--- config.mk ---
export PLATFORM = ihp-sg13g2
export DESIGN_NAME = dma_ahb_regbank
export DESIGN_NICKNAME = d
export VERILOG_FILES = /design/src/rtl/dma_ahb_regbank.sv
export SDC_FILE = /design/constraint.sdc
export NUM_CORES = 1
export LEC_CHECK = 0
export BUFFER_PORTS_ARGS = -buffer_cell sg13g2_buf_2
export CAP_MARGIN = 25
export CORE_MARGIN = 24
export CORE_UTILIZATION = 44
export DETAILED_ROUTE_END_ITERATION = 8
export GPL_TIMING_DRIVEN = 1
export PLACE_DENSITY = 0.65
export SYNTH_ARGS = -nofsm -noshare
export SYNTH_HDL_FRONTEND = slang
export SYNTH_SLANG_ARGS = --single-unit
--- constraint.sdc ---
create_clock -name HCLK -period 2.2 [get_ports HCLK]
set_input_delay 0.66 -clock HCLK [delete_from_list [all_inputs] [get_ports HCLK]]
set_output_delay 0.66 -clock HCLK [all_outputs]
set_load 0.01 [all_outputs]
--- src/rtl/dma_ahb_regbank.sv ---
// dma_ahb_regbank - AHB-Lite slave register bank for the DMA controller.
// Channel n at BASE_ADDR+16n: CTRL(+0) SRC(+4) DST(+8) STATUS(+C, read-only).
// Optional interrupt block (INT_STAT/INT_MASK at BASE_ADDR+16*NUM_CH, irq)
// is built when the macro DMA_REG_IRQ_EN is defined.
module dma_ahb_regbank #(
  parameter logic [31:0] BASE_ADDR = 32'h4000_0000,
  parameter int unsigned NUM_CH    = 4,
  parameter int unsigned SIZE_W    = 10
) (
  input  logic                     HCLK,
  input  logic                     HRESET,
  input  logic                     HSEL,
  input  logic                     HREADY,
  input  logic [1:0]               HTRANS,
  input  logic [2:0]               HSIZE,
  input  logic                     HWRITE,
  input  logic [31:0]              HADDR,
  input  logic [31:0]              HWDATA,
  output logic                     HREADYOUT,
  output logic                     HRESP,
  output logic [31:0]              HRDATA,
  output logic [NUM_CH-1:0]        ch_en,
  output logic [NUM_CH-1:0]        ch_target,
  output logic [NUM_CH*SIZE_W-1:0] ch_size,
  output logic [NUM_CH*32-1:0]     ch_sour,
  output logic [NUM_CH*32-1:0]     ch_dest,
  input  logic [NUM_CH-1:0]        ch_done,
  input  logic [NUM_CH-1:0]        ch_err,
  output logic                     irq
);

  localparam int unsigned NWORDS = 4 * NUM_CH;

  typedef enum logic [1:0] {OK, ERR1, ERR2} resp_t;
  resp_t state, state_nx;

  logic [31:0] ctrl_q [NUM_CH];
  logic [31:0] src_q  [NUM_CH];
  logic [31:0] dst_q  [NUM_CH];
  logic [1:0]  stat_q [NUM_CH];

`ifdef DMA_REG_IRQ_EN
  logic [NUM_CH-1:0] int_stat_q, int_mask_q, w1c;
  logic              wr_istat, wr_imask;
`endif

  logic        access, mapped, misalign, bad, stall;
  logic [29:0] offw;
  logic [5:0]  idx;
  logic [3:0]  strb;
  logic [31:0] rd_val;

  logic        dp_wr;
  logic [5:0]  dp_idx;
  logic [3:0]  dp_strb;
  logic [29:0] dp_word;
  logic [31:0] wmask;

  logic [NUM_CH-1:0] wr_ctrl, wr_src, wr_dst, ev;

  logic unused_bits;
  assign unused_bits = HTRANS[0];

  // Address-phase decode: word offset, mapping, error and byte strobes.
  always_comb begin
    access   = HSEL & HTRANS[1] & HREADY;
    offw     = HADDR[31:2] - BASE_ADDR[31:2];
    idx      = offw[5:0];
    mapped   = offw < 30'(NWORDS);
`ifdef DMA_REG_IRQ_EN
    mapped   = mapped | (offw == 30'(NWORDS)) | (offw == 30'(NWORDS + 1));
`endif
    misalign = ((HSIZE == 3'd1) & HADDR[0]) |
               ((HSIZE == 3'd2) & (HADDR[1:0] != 2'b00));
    bad      = !mapped | (HSIZE > 3'd2) | misalign;
    case (HSIZE)
      3'd0:    strb = 4'b0001 << HADDR[1:0];
      3'd1:    strb = HADDR[1] ? 4'b1100 : 4'b0011;
      default: strb = 4'b1111;
    endcase
    // A read may not overtake a pending write to the same word.
    stall = (state == OK) & dp_wr & HSEL & HTRANS[1] & !HWRITE &
            (HADDR[31:2] == dp_word);
  end

  // Read multiplexer on the address-phase word index.
  always_comb begin
    rd_val = '0;
    for (int unsigned i = 0; i < NUM_CH; i++) begin
      if (idx == 6'(4 * i))     rd_val = ctrl_q[i];
      if (idx == 6'(4 * i + 1)) rd_val = src_q[i];
      if (idx == 6'(4 * i + 2)) rd_val = dst_q[i];
      if (idx == 6'(4 * i + 3)) rd_val = {30'b0, stat_q[i]};
    end
`ifdef DMA_REG_IRQ_EN
    if (idx == 6'(NWORDS))     rd_val = 32'(int_stat_q);
    if (idx == 6'(NWORDS + 1)) rd_val = 32'(int_mask_q);
`endif
  end

  // Data-phase write targets and engine events per channel.
  always_comb begin
    wmask   = {{8{dp_strb[3]}}, {8{dp_strb[2]}}, {8{dp_strb[1]}}, {8{dp_strb[0]}}};
    wr_ctrl = '0;
    wr_src  = '0;
    wr_dst  = '0;
    ev      = '0;
    for (int unsigned i = 0; i < NUM_CH; i++) begin
      wr_ctrl[i] = dp_wr & (dp_idx == 6'(4 * i));
      wr_src[i]  = dp_wr & (dp_idx == 6'(4 * i + 1));
      wr_dst[i]  = dp_wr & (dp_idx == 6'(4 * i + 2));
      ev[i]      = ch_done[i] | ch_err[i];
    end
  end

  // Response state register.
  always_ff @(posedge HCLK) begin
    if (HRESET) state <= OK;
    else        state <= state_nx;
  end

  // Response next-state and bus handshake outputs.
  always_comb begin
    state_nx  = state;
    HREADYOUT = 1'b1;
    HRESP     = 1'b0;
    case (state)
      OK: begin
        HREADYOUT = !stall;
        if (access && bad) state_nx = ERR1;
      end
      ERR1: begin
        HREADYOUT = 1'b0;
        HRESP     = 1'b1;
        state_nx  = ERR2;
      end
      ERR2: begin
        HRESP    = 1'b1;
        state_nx = (access && bad) ? ERR1 : OK;
      end
      default: state_nx = OK;
    endcase
  end

  // Address-phase capture and registered read data.
  always_ff @(posedge HCLK) begin
    if (HRESET) begin
      dp_wr   <= 1'b0;
      dp_idx  <= '0;
      dp_strb <= '0;
      dp_word <= '0;
      HRDATA  <= '0;
    end else begin
      dp_wr <= access & HWRITE & !bad;
      if (access) begin
        dp_idx  <= idx;
        dp_strb <= strb;
        dp_word <= HADDR[31:2];
        if (!HWRITE) HRDATA <= bad ? '0 : rd_val;
      end
    end
  end

  // Channel registers: bus byte writes, engine done/err events.
  always_ff @(posedge HCLK) begin
    for (int unsigned i = 0; i < NUM_CH; i++) begin
      if (HRESET) begin
        ctrl_q[i] <= '0;
        src_q[i]  <= '0;
        dst_q[i]  <= '0;
        stat_q[i] <= '0;
      end else begin
        if (wr_ctrl[i])  ctrl_q[i]    <= (ctrl_q[i] & ~wmask) | (HWDATA & wmask);
        else if (ev[i])  ctrl_q[i][0] <= 1'b0;
        if (wr_src[i])   src_q[i]     <= (src_q[i] & ~wmask) | (HWDATA & wmask);
        if (wr_dst[i])   dst_q[i]     <= (dst_q[i] & ~wmask) | (HWDATA & wmask);
        // Enabling clears status, but an event in the same cycle still sets it.
        if (wr_ctrl[i] && dp_strb[0] && HWDATA[0])
          stat_q[i] <= {ch_err[i], ch_done[i]};
        else
          stat_q[i] <= stat_q[i] | {ch_err[i], ch_done[i]};
      end
    end
  end

  // Configuration outputs unpacked from the channel registers.
  always_comb begin
    ch_en     = '0;
    ch_target = '0;
    ch_size   = '0;
    ch_sour   = '0;
    ch_dest   = '0;
    for (int unsigned i = 0; i < NUM_CH; i++) begin
      ch_en[i]                     = ctrl_q[i][0];
      ch_target[i]                 = ctrl_q[i][4];
      ch_size[i*SIZE_W +: SIZE_W]  = ctrl_q[i][8 +: SIZE_W];
      ch_sour[i*32 +: 32]          = src_q[i];
      ch_dest[i*32 +: 32]          = dst_q[i];
    end
  end

`ifdef DMA_REG_IRQ_EN
  // Interrupt register write decode and W1C mask.
  always_comb begin
    wr_istat = dp_wr & (dp_idx == 6'(NWORDS));
    wr_imask = dp_wr & (dp_idx == 6'(NWORDS + 1));
    w1c      = wr_istat ? (HWDATA[NUM_CH-1:0] & wmask[NUM_CH-1:0]) : '0;
  end

  // Interrupt status (hardware set beats W1C), mask and registered irq.
  always_ff @(posedge HCLK) begin
    if (HRESET) begin
      int_stat_q <= '0;
      int_mask_q <= '0;
      irq        <= 1'b0;
    end else begin
      int_stat_q <= (int_stat_q & ~w1c) | ev;
      if (wr_imask)
        int_mask_q <= (int_mask_q & ~wmask[NUM_CH-1:0]) |
                      (HWDATA[NUM_CH-1:0] & wmask[NUM_CH-1:0]);
      irq <= |(int_stat_q & int_mask_q);
    end
  end
`else
  assign irq = 1'b0;
`endif

endmodule

==> results.txt, run 1 <==
Initial antenna violation count: 0
Final Wtd Congestion: 0.583
Buffers added on ports: 418
Initial Util: 44.9%
First-pass GRT wire length: 176 mm
Commonest cells post-synth: dfrbpq_1 (461), nand2_1 (433), o21ai_1 (274)
Hold Path Class: reg -> reg
Slowest stage delay, CP: 220 ps
Final WS setup: 70.6 ps
Setup CP Type: in -> out
Final layout net count: 3,276
TritonCTS clock tree: done
DPL Wire Length: 98.6 mm
Max Slew Vio Count: 0
F_max: 470 MHz
Hold Fails Final Rpt: 0
Crit path from: HADDR[30]
First-pass DRT Iterations: 5
Synth Instances: 2,258
Share of the synthesized area in the top cell type: 56.9%
Final setup vio count: 0
Status: complete, but fails checks
ANT nets after route: 0
Vias per inst: 6.23
Tap cells: 0
Largest net degree at the start of global routing: 17
H-tree depth: 4
CP top delay family: simple AND/OR/NAND/NOR gates
Antenna Cells: 0
Clock skew: 4.99 ps
Minimum clock period: 2130 ps
CP bufs+invs: 2
Overall routing resource usage: 13.1%
Setup TNS: 0 ps
Die height: 348 um
WL/cell: 39.3 um
Synthesized area: 39,700 um^2
Synthesized flop and latch total: 461
Critical path endpoint category: output port
Dpl ws: 41.9 ps
Arrival time of the worst setup path: 1470 ps
Max-fanout violation count: 1
Core footprint: 88,500 um^2
Max-cap viol count: 0
Die X: 348 um
Clk pin slew, worst setup/hold paths: 20 ps
Worst path slowest cell: nor4_1
Vias in the first global route: 19,900
Slew margin rel.: 79.1%
Hold_buf cts: 0
CTS Root Cell: buf_16
Seq/Total Area, Yosys: 56.9%
Worst R2R Setup Slack: 460 ps
Average size of a mapped cell: 17.6 um^2
R2R Path End: ctrl_q[1][1]$_SDFFCE_PN0P_
Worst R2R Start: dp_word[5]$_SDFFE_PP0P_
Vias: 19,900
Fin util: 56.8%
Hold EP: dst_q[1][23]$_SDFFCE_PN0P_
Critical Path RT: 1540 ps
Top-Level Pins: 421
Setup bufs post-CTS: 0
Row count: 78
Layout cell share with drive strength beyond 1: 19.3%
Crit path launch type: input port
Post-synth cell types: 33
Ys Warns: 1
Clk sink count: 461
Area Growth Syn to Fin: 26.4%
DRT iter0 DRCs: 1,425
Lkg Pwr: 2690 nW
Post-route clock period utilization: 96.8%
Yosys top cell by area: dfrbpq_1
Worst-margin pin slew: 523 ps
Num CTS Buffers: 75
Clk Latency, worst-skew pair: 330 ps
CP max FO: 3
Most used DFF post-synth: dfrbpq_1
Hold path start: dst_q[1][23]$_SDFFCE_PN0P_
Die ar.: 121,000 um^2
CP dominant cell by count: buf_2
Crit path cell chain: buf_2 -> xnor2_1 -> nand4_1 -> nor4_1 -> a22oi_1 -> buf_2
Hold path depth: 2
Most common cell in the netlist: dfrbpq_1
Total Power: 20.0 mW
Detailed Route WL: 126 mm
Power per cell area: 399 nW/um^2
Worst vdd ir: 0.0181 V
DRC viols: 0
Failing checks: max-fanout violations
Maximum buffer depth of the clock tree: 3
Unrepaired setup endpoints after global routing: false
Worst reg-to-reg path cell count: 6
Global route total overflow: 0
Top cells by area, synth: dfrbpq_1 (57%), nand2_1 (7.9%), a22oi_1 (6.3%)
[layer usage]
| layer | track usage [%] | up-vias | wire length, um |
|---|---|---|---|
| Metal4 | 1.20 | 21 | 7730 |
| Metal3 | 21.9 | 853 | 58200 |
| Metal1 | - | 9566 | - |
| Metal2 | 30.4 | 9485 | 59600 |
| Metal5 | 0 | - | 107 |
[worst reg2reg max path, stage delays in order (launching register included)]
cell,delay (ps)
dfrbpq_1,220
nand2b_2,240
buf_1,190
nor3_2,160
a21o_1,330
o21ai_1,310
a21o_1,180
[flip-flops by register name (all words and copies together), names as in the netlist, 2 cells and up]
signal,count
ctrl_q,128
dp_strb,4
src_q,128
state,2
dst_q,128
dp_word,25
dp_idx,5
HRDATA,32
stat_q,8
[per-stage QoR]
stage / instances / area [um^2] / hold WS, ps
floorplan: 2718 / 43000 / 280
detailed placement: 3117 / 46500 / 288
global route: 3199 / 50200 / 311
global placement: 3117 / 46500 / 284
finish: 3199 / 50200 / 294
CTS: 3199 / 50200 / 296
[worst max path at each step]
| stage | endpoint | slack [ps] | cells past startpoint |
|---|---|---|---|
| after floorplan | HREADYOUT | 330 | 5 |
| after global placement | HRDATA[24]$_SDFFE_PP0P_ | 70 | 9 |
| after detailed placement | HREADYOUT | 40 | 7 |
| after CTS | HREADYOUT | 50 | 7 |
| after global routing | HREADYOUT | 3 | 6 |
| final | HREADYOUT | 70 | 6 |
[power by group]
part	internal, mW	switching, mW
clock network	5.38	2.67
logic	0.130	0.412
registers	11.4	0.0228
[layout by cell type (no fill, tap or decap), types with 3 or more instances in the layout]
cell type,n
nor3_1,3
a21oi_1,79
nor3_2,6
and4_1,34
tiehi,461
a21o_1,128
mux2_1,3
xnor2_1,28
buf_8,22
o21ai_1,274
inv_1,16
nor2_1,149
buf_1,183
and2_1,6
nand4_1,10
xor2_1,3
nor4_2,9
nand3b_1,3
or2_1,6
buf_4,28
dfrbpq_1,461
nand2b_1,6
nor2_2,7
nand2_1,433
nor4_1,11
buf_16,81
and3_1,42
buf_2,459
a22oi_1,230
nor2b_1,11
[logic make-up after synthesis]
family | count (synthesis) | synth area share (%)
AOI/OAI and AO/OA | 711 | 18.4
and+or+nand+nor | 742 | 15.7
buffers and inverters | 308 | 7.67
muxes | 3 | 0.137
other | 2 | 0.0366
xor gates and xnor gates | 31 | 1.13
DFF | 461 | 56.9
[what timing repair did]
action / in CTS / in global routing
resized for setup: 0 / 2
endpoints found under the hold margin: 0 / 0
setup endpoints to repair: 0 / 1
[layout make-up]
class	count	area, um^2
Clock buffer	82	3700
Fill cell	4837	38300
Inverter	16	87.1
Multi-Input combinational cell	1487	14100
Sequential cell	461	22600
Tie cell	462	3350
Timing Repair Buffer	691	6390
Power figures use the tool's default switching activity.
==> inputs of run 2 (changes only) <==
--- a/config.mk
+++ b/config.mk
@@ -8,10 +8,10 @@
 export BUFFER_PORTS_ARGS = -buffer_cell sg13g2_buf_2
 export CAP_MARGIN = 25
 export CORE_MARGIN = 24
-export CORE_UTILIZATION = 44
+export CORE_UTILIZATION = 35
 export DETAILED_ROUTE_END_ITERATION = 8
 export GPL_TIMING_DRIVEN = 1
-export PLACE_DENSITY = 0.65
+export PLACE_DENSITY = 0.53
 export SYNTH_ARGS = -nofsm -noshare
 export SYNTH_HDL_FRONTEND = slang
 export SYNTH_SLANG_ARGS = --single-unit
==> results.txt, run 2 (synthesized netlist as in run 1, its figures left out) <==
Status: complete, but fails checks
Failing checks: max-fanout violations
Unrepaired setup endpoints after global routing: false
GRT Metal4 Usage: 0.580%
Num CTS Buffers: 75
Clk Latency, worst-skew pair: 360 ps
WL/cell: 42.2 um
Metal3 GRT Util: 20.1%
Power per cell area: 399 nW/um^2
Setup bufs post-CTS: 0
Most common cell after layout, fill and taps aside: buf_2
Minimum clock period: 2090 ps
Vias in the first global route: 19,700
Area Growth Syn to Fin: 26.9%
Total Power: 20.1 mW
Layout cell share with drive strength beyond 1: 19.5%
Final Wtd Congestion: 0.578
Global route total overflow: 0
Clock skew: 48.5 ps
ANT nets after route: 0
CP max FO: 3
Fin util: 45.0%
Setup TNS: 0 ps
First-pass GRT wire length: 185 mm
Row count: 88
TritonCTS clock tree: done
Worst-margin pin slew: 776 ps
Initial antenna violation count: 0
Worst vdd ir: 0.0153 V
Crit path launch type: input port
Core footprint: 112,000 um^2
CTS Root Cell: buf_16
Vias: 19,600
Buffers added on ports: 418
Maximum buffer depth of the clock tree: 3
Vias per inst: 6.09
Arrival time of the worst setup path: 1430 ps
Post-Place Cells: 3,131
CTS resizes: 0
Max Slew Vio Count: 0
Post-route cell area: 50,400 um^2
Post-route clock period utilization: 95.0%
Max-cap viol count: 0
F_max: 479 MHz
DRC viols: 0
Leading cell types in the layout, fill and taps excluded: buf_2 (471), dfrbpq_1 (461), tiehi (461)
Tap cells: 0
Final layout net count: 3,290
Top-Level Pins: 421
Clk sink count: 461
Max-fanout violation count: 1
Regs by FF count: ctrl_q: 128 flops, dst_q: 128 flops, src_q: 128 flops
Metal2 usage: 26.3%
Hold Path Class: reg -> reg
Hold Fails Final Rpt: 0
Die height: 385 um
Antenna Cells: 0
Initial Util: 35.5%
Slew margin rel.: 69.1%
Final setup vio count: 0
Critical path endpoint category: output port
Die X: 385 um
Setup CP Type: in -> out
Hold_buf cts: 0
DPL Wire Length: 106 mm
DRT iter0 DRCs: 1,223
Lkg Pwr: 4130 nW
H-tree depth: 4
Detailed Route WL: 135 mm
Post-DP Area: 46,700 um^2
First-pass DRT Iterations: 5
Overall routing resource usage: 11.6%
Largest net degree at the start of global routing: 17
Critical Path RT: 1540 ps
GRT busiest layer: Metal2
Clk pin slew, worst setup/hold paths: 20 ps
Cell Count, Final, Fillers Out: 3,213
Die ar.: 148,000 um^2
[run 2: cell count changes in the layout (fill, tap and decap cells not counted), sizes merged]
cell	previous run	this run
buf	773	787
[run 2: power breakdown]
part | internal, mW | switching (mW) | total, mW
Combinational | 0.134 | 0.428 | 0.562
Clock | 5.38 | 2.76 | 8.14
Sequential | 11.4 | 0.0212 | 11.4
[run 2: layer usage]
metal,routed length (um),share of wire [%],up-vias
Metal1,-,-,9582
Metal4,5350,3.9,23
Metal5,502,0.37,-
Metal3,64900,48,593
Metal2,64700,48,9364
[run 2: area by class of cell]
type	count	area, um^2
sequential	461	22600
multi-input combinational	1487	14100
fill	6752	61500
tie	462	3350
clock buffer	82	3700
timing repair buffer	705	6600
inverter	16	87.1
[run 2: path summary, 6_finish.rpt]
path | from | to | slack [ps] | cells past startpoint
setup / recovery | HADDR[29] | HREADYOUT | 110 | 7
hold / removal | src_q[1][30]$_SDFFCE_PN0P_ | src_q[1][30]$_SDFFCE_PN0P_ | 290 | 2
setup reg to reg | dp_idx[2]$_SDFFE_PP0P_ | ctrl_q[3][24]$_SDFFCE_PN0P_ | 350 | 7
hold reg to reg | src_q[1][30]$_SDFFCE_PN0P_ | src_q[1][30]$_SDFFCE_PN0P_ | 290 | 2
[run 2: through the flow]
| step | hold WS [ps] | setup WS, ps |
|---|---|---|
| 6_report | 293 | 111 |
| 2_1_floorplan | 280 | 335 |
| 3_3_place_gp | 285 | -12.8 |
| 3_5_place_dp | 289 | -12.1 |
| 4_1_cts | 297 | 102 |
| 5_1_grt | 309 | 22.7 |
[run 2: worst max-delay path, cell delays in order]
cell	delay, ps
buf_2	70
xor2_1	110
nor2_1	80
nand4_1	120
nor4_1	180
a22oi_1	100
buf_2	110
==> inputs of run 3 (changes only) <==
--- a/config.mk
+++ b/config.mk
@@ -5,13 +5,15 @@
 export SDC_FILE = /design/constraint.sdc
 export NUM_CORES = 1
 export LEC_CHECK = 0
+export ABC_AREA = 1
 export BUFFER_PORTS_ARGS = -buffer_cell sg13g2_buf_2
 export CAP_MARGIN = 25
 export CORE_MARGIN = 24
 export CORE_UTILIZATION = 35
 export DETAILED_ROUTE_END_ITERATION = 8
 export GPL_TIMING_DRIVEN = 1
-export PLACE_DENSITY = 0.53
+export HOLD_SLACK_MARGIN = 0.15
+export PLACE_DENSITY = 0.52
 export SYNTH_ARGS = -nofsm -noshare
 export SYNTH_HDL_FRONTEND = slang
 export SYNTH_SLANG_ARGS = --single-unit
==> results.txt, run 3 <==
Hold path depth: 2
Vias: 21,600
Setup bufs post-CTS: 0
Row count: 93
Synthesized area: 44,000 um^2
WHS: 286 ps
Worst R2R Setup Slack: 350 ps
Slew margin rel.: 79.7%
Layout cell share with drive strength beyond 1: 22.9%
Post-synth cell types: 34
Clock power frac: 40.4%
Die ar.: 162,000 um^2
Unrepaired setup endpoints after global routing: true
Setup CP Type: in -> out
Most common cell in the netlist: nand2_1
Max Slew Vio Count: 0
DPL Wire Length: 117 mm
CP top delay family: simple AND/OR/NAND/NOR gates
Final setup vio count: 0
F_max: 471 MHz
Routed length on Metal2: 75.1 mm
Hold EP: ctrl_q[0][29]$_SDFFCE_PN0P_
Detailed Route WL: 147 mm
Crit path from: HADDR[5]
Worst vdd ir: 0.0101 V
Hold Fails Final Rpt: 0
Worst-margin pin slew: 509 ps
DRT iter0 DRCs: 1,200
Crit path launch type: input port
CP bufs+invs: 3
Most used DFF post-synth: dfrbpq_1
Critical Path RT: 1540 ps
WL/cell: 37.7 um
Internal power: 16.9 mW
Vias in the first global route: 21,900
Regs by FF count: ctrl_q: 128 flops, dst_q: 128 flops, src_q: 128 flops
Minimum clock period: 2120 ps
Filler Cell Count: 7,863
Buffers added on ports: 418
Failing checks: max-fanout violations
Power per cell area: 374 nW/um^2
Routed Metal3 length: 67.9 mm
Total Power: 20.3 mW
Initial Util: 35.3%
Arrival time of the worst setup path: 1460 ps
Global route total overflow: 0
Most common cell after layout, fill and taps aside: nand2_1
Yosys top cell by area: dfrbpq_1
Multi-input logic area: 16,600 um^2
Hold path start: ctrl_q[0][29]$_SDFFCE_PN0P_
Worst R2R Start: dp_word[5]$_SDFFE_PP0P_
Critical path endpoint category: output port
Share of the synthesized area in the top cell type: 51.3%
Sw Pwr: 3.33 mW
Post-route clock period utilization: 96.4%
Lkg Pwr: 4640 nW
Clk pin slew, worst setup/hold paths: 30 ps
Hold Path Class: reg -> reg
Area Growth Syn to Fin: 23.1%
Leading cell types in the layout, fill and taps excluded: nand2_1 (549), buf_2 (503), o21ai_1 (472)
CTS Root Cell: buf_16
First-pass GRT wire length: 199 mm
Top-Level Pins: 421
Worst reg-to-reg path cell count: 6
Tap cells: 0
Final Wtd Congestion: 0.532
Die X: 403 um
Average size of a mapped cell: 15.1 um^2
Max-cap viol count: 0
Overall routing resource usage: 11.6%
Seq/Total Area, Yosys: 51.3%
First-pass DRT Iterations: 5
Clk sink count: 461
CP max FO: 7
Metal4 routed WL: 4.08 mm
Antenna Cells: 0
H-tree depth: 4
Clock skew: 46.9 ps
ANT nets after route: 0
Commonest cells post-synth: nand2_1 (550), o21ai_1 (472), dfrbpq_1 (461)
Num CTS Buffers: 75
Seq. cell area: 22,600 um^2
Die height: 403 um
Highest routed layer: Metal5
Synthesized flop and latch total: 461
Worst path slowest cell: nand4_1
Synth Instances: 2,923
Ys Warns: 1
R2R Path End: ctrl_q[1][9]$_SDFFCE_PN0P_
Crit path cell chain: buf_2 -> inv_2 -> a22oi_1 -> nand4_1 -> nor2_1 -> nand2_2 -> nor2_2 -> a21oi_1 -> buf_2
CP dominant cell by count: buf_2
Slowest stage delay, CP: 120 ps
Clk Latency, worst-skew pair: 360 ps
Max-fanout violation count: 1
Comb power frac: 3.2%
Seq pwr share: 56.4%
Vias per inst: 5.53
DRC viols: 0
Sw frac: 16.4%
Initial antenna violation count: 0
Top cells by area, synth: dfrbpq_1 (51%), o21ai_1 (9.7%), nand2_1 (9.1%)
Largest net degree at the start of global routing: 17
Status: complete, but fails checks
Final layout net count: 3,984
Core footprint: 125,000 um^2
TritonCTS clock tree: done
Maximum buffer depth of the clock tree: 3
[run 3: cell types whose count changed after synthesis, sizes merged, moves of 19 or more]
cell,delta
inv,+253
and4,-34
nand2,+345
nand3,+49
nor3,+87
buf,-19
o21ai,+198
a21o,-128
nor2,+103
xnor2,-22
nor2b,+84
and3,-41
nand2b,+20
a22oi,-215
[run 3: tightest hold or removal path: cells and delay by family, from the launching register on]
kind	cells	cell delay, ps
AO/OA/AOI/OAI	1	40
AND/OR/NAND/NOR	1	40
flip-flops	1	170
[run 3: metal layers]
layer	global-route usage, %	up-vias
Metal5	0	-
Metal4	0.154	8
Metal3	19.5	473
Metal2	27.6	10100
Metal1	-	11100
[run 3: stage by stage]
| step | cells | area [um^2] | setup TNS (ps) | utilization, % | setup WS [ps] |
|---|---|---|---|---|---|
| 6_report | 3907 | 54200 | 0 | 43.5 | 78.9 |
| 5_1_grt | 3907 | 54200 | -29.0 | 43.5 | -29.0 |
| 3_3_place_gp | 3825 | 50500 | -464 | 40.5 | -99.0 |
| 4_1_cts | 3907 | 54200 | 0 | 43.5 | 49.8 |
| 3_5_place_dp | 3825 | 50500 | -436 | 40.5 | -86.5 |
| 2_1_floorplan | 3383 | 47400 | 0 | - | 360 |
[run 3: power by group through the flow]
stage	logic, mW	registers (mW)	clock network, mW
CTS	0.633	11.4	8.21
finish	0.644	11.4	8.19
global route	0.716	11.4	8.57
detailed placement	0.631	11.5	0
floorplan	0.437	11.5	0
global placement	0.632	11.5	0
[run 3: final cells by class]
| type | instances | area share (%) |
|---|---|---|
| tie | 462 | 6.18 |
| clock buffer | 82 | 6.82 |
| timing repair buffer | 715 | 11.9 |
| inverter | 269 | 2.82 |
| sequential | 461 | 41.6 |
| multi-input combinational | 1918 | 30.7 |
[run 3: how the worst max path moves through the flow]
stage | endpoint | slack, ps | cells past startpoint
after CTS | HREADYOUT | 50 | 8
final | HREADYOUT | 80 | 9
after global routing | HREADYOUT | -30 | 8
after detailed placement | HRDATA[16]$_SDFFE_PP0P_ | -90 | 13
after floorplan | HREADYOUT | 360 | 8
after global placement | HRDATA[16]$_SDFFE_PP0P_ | -100 | 13
[run 3: logic make-up (layout without fill, tap and decap cells)]
group	after synthesis	count (layout)	synth area share [%]
simple gates	1333	1333	25.4
compound gates	576	576	12.0
buf+inv	542	1066	11.0
flops	461	461	51.3
xor+xnor	9	9	0.297
other cells	2	462	0.0330
[run 3: timing repair]
item,CTS,global route
hold buffers,0,0
pin swaps,0,8
setup endpoints to repair,1,1
resized for setup,1,7
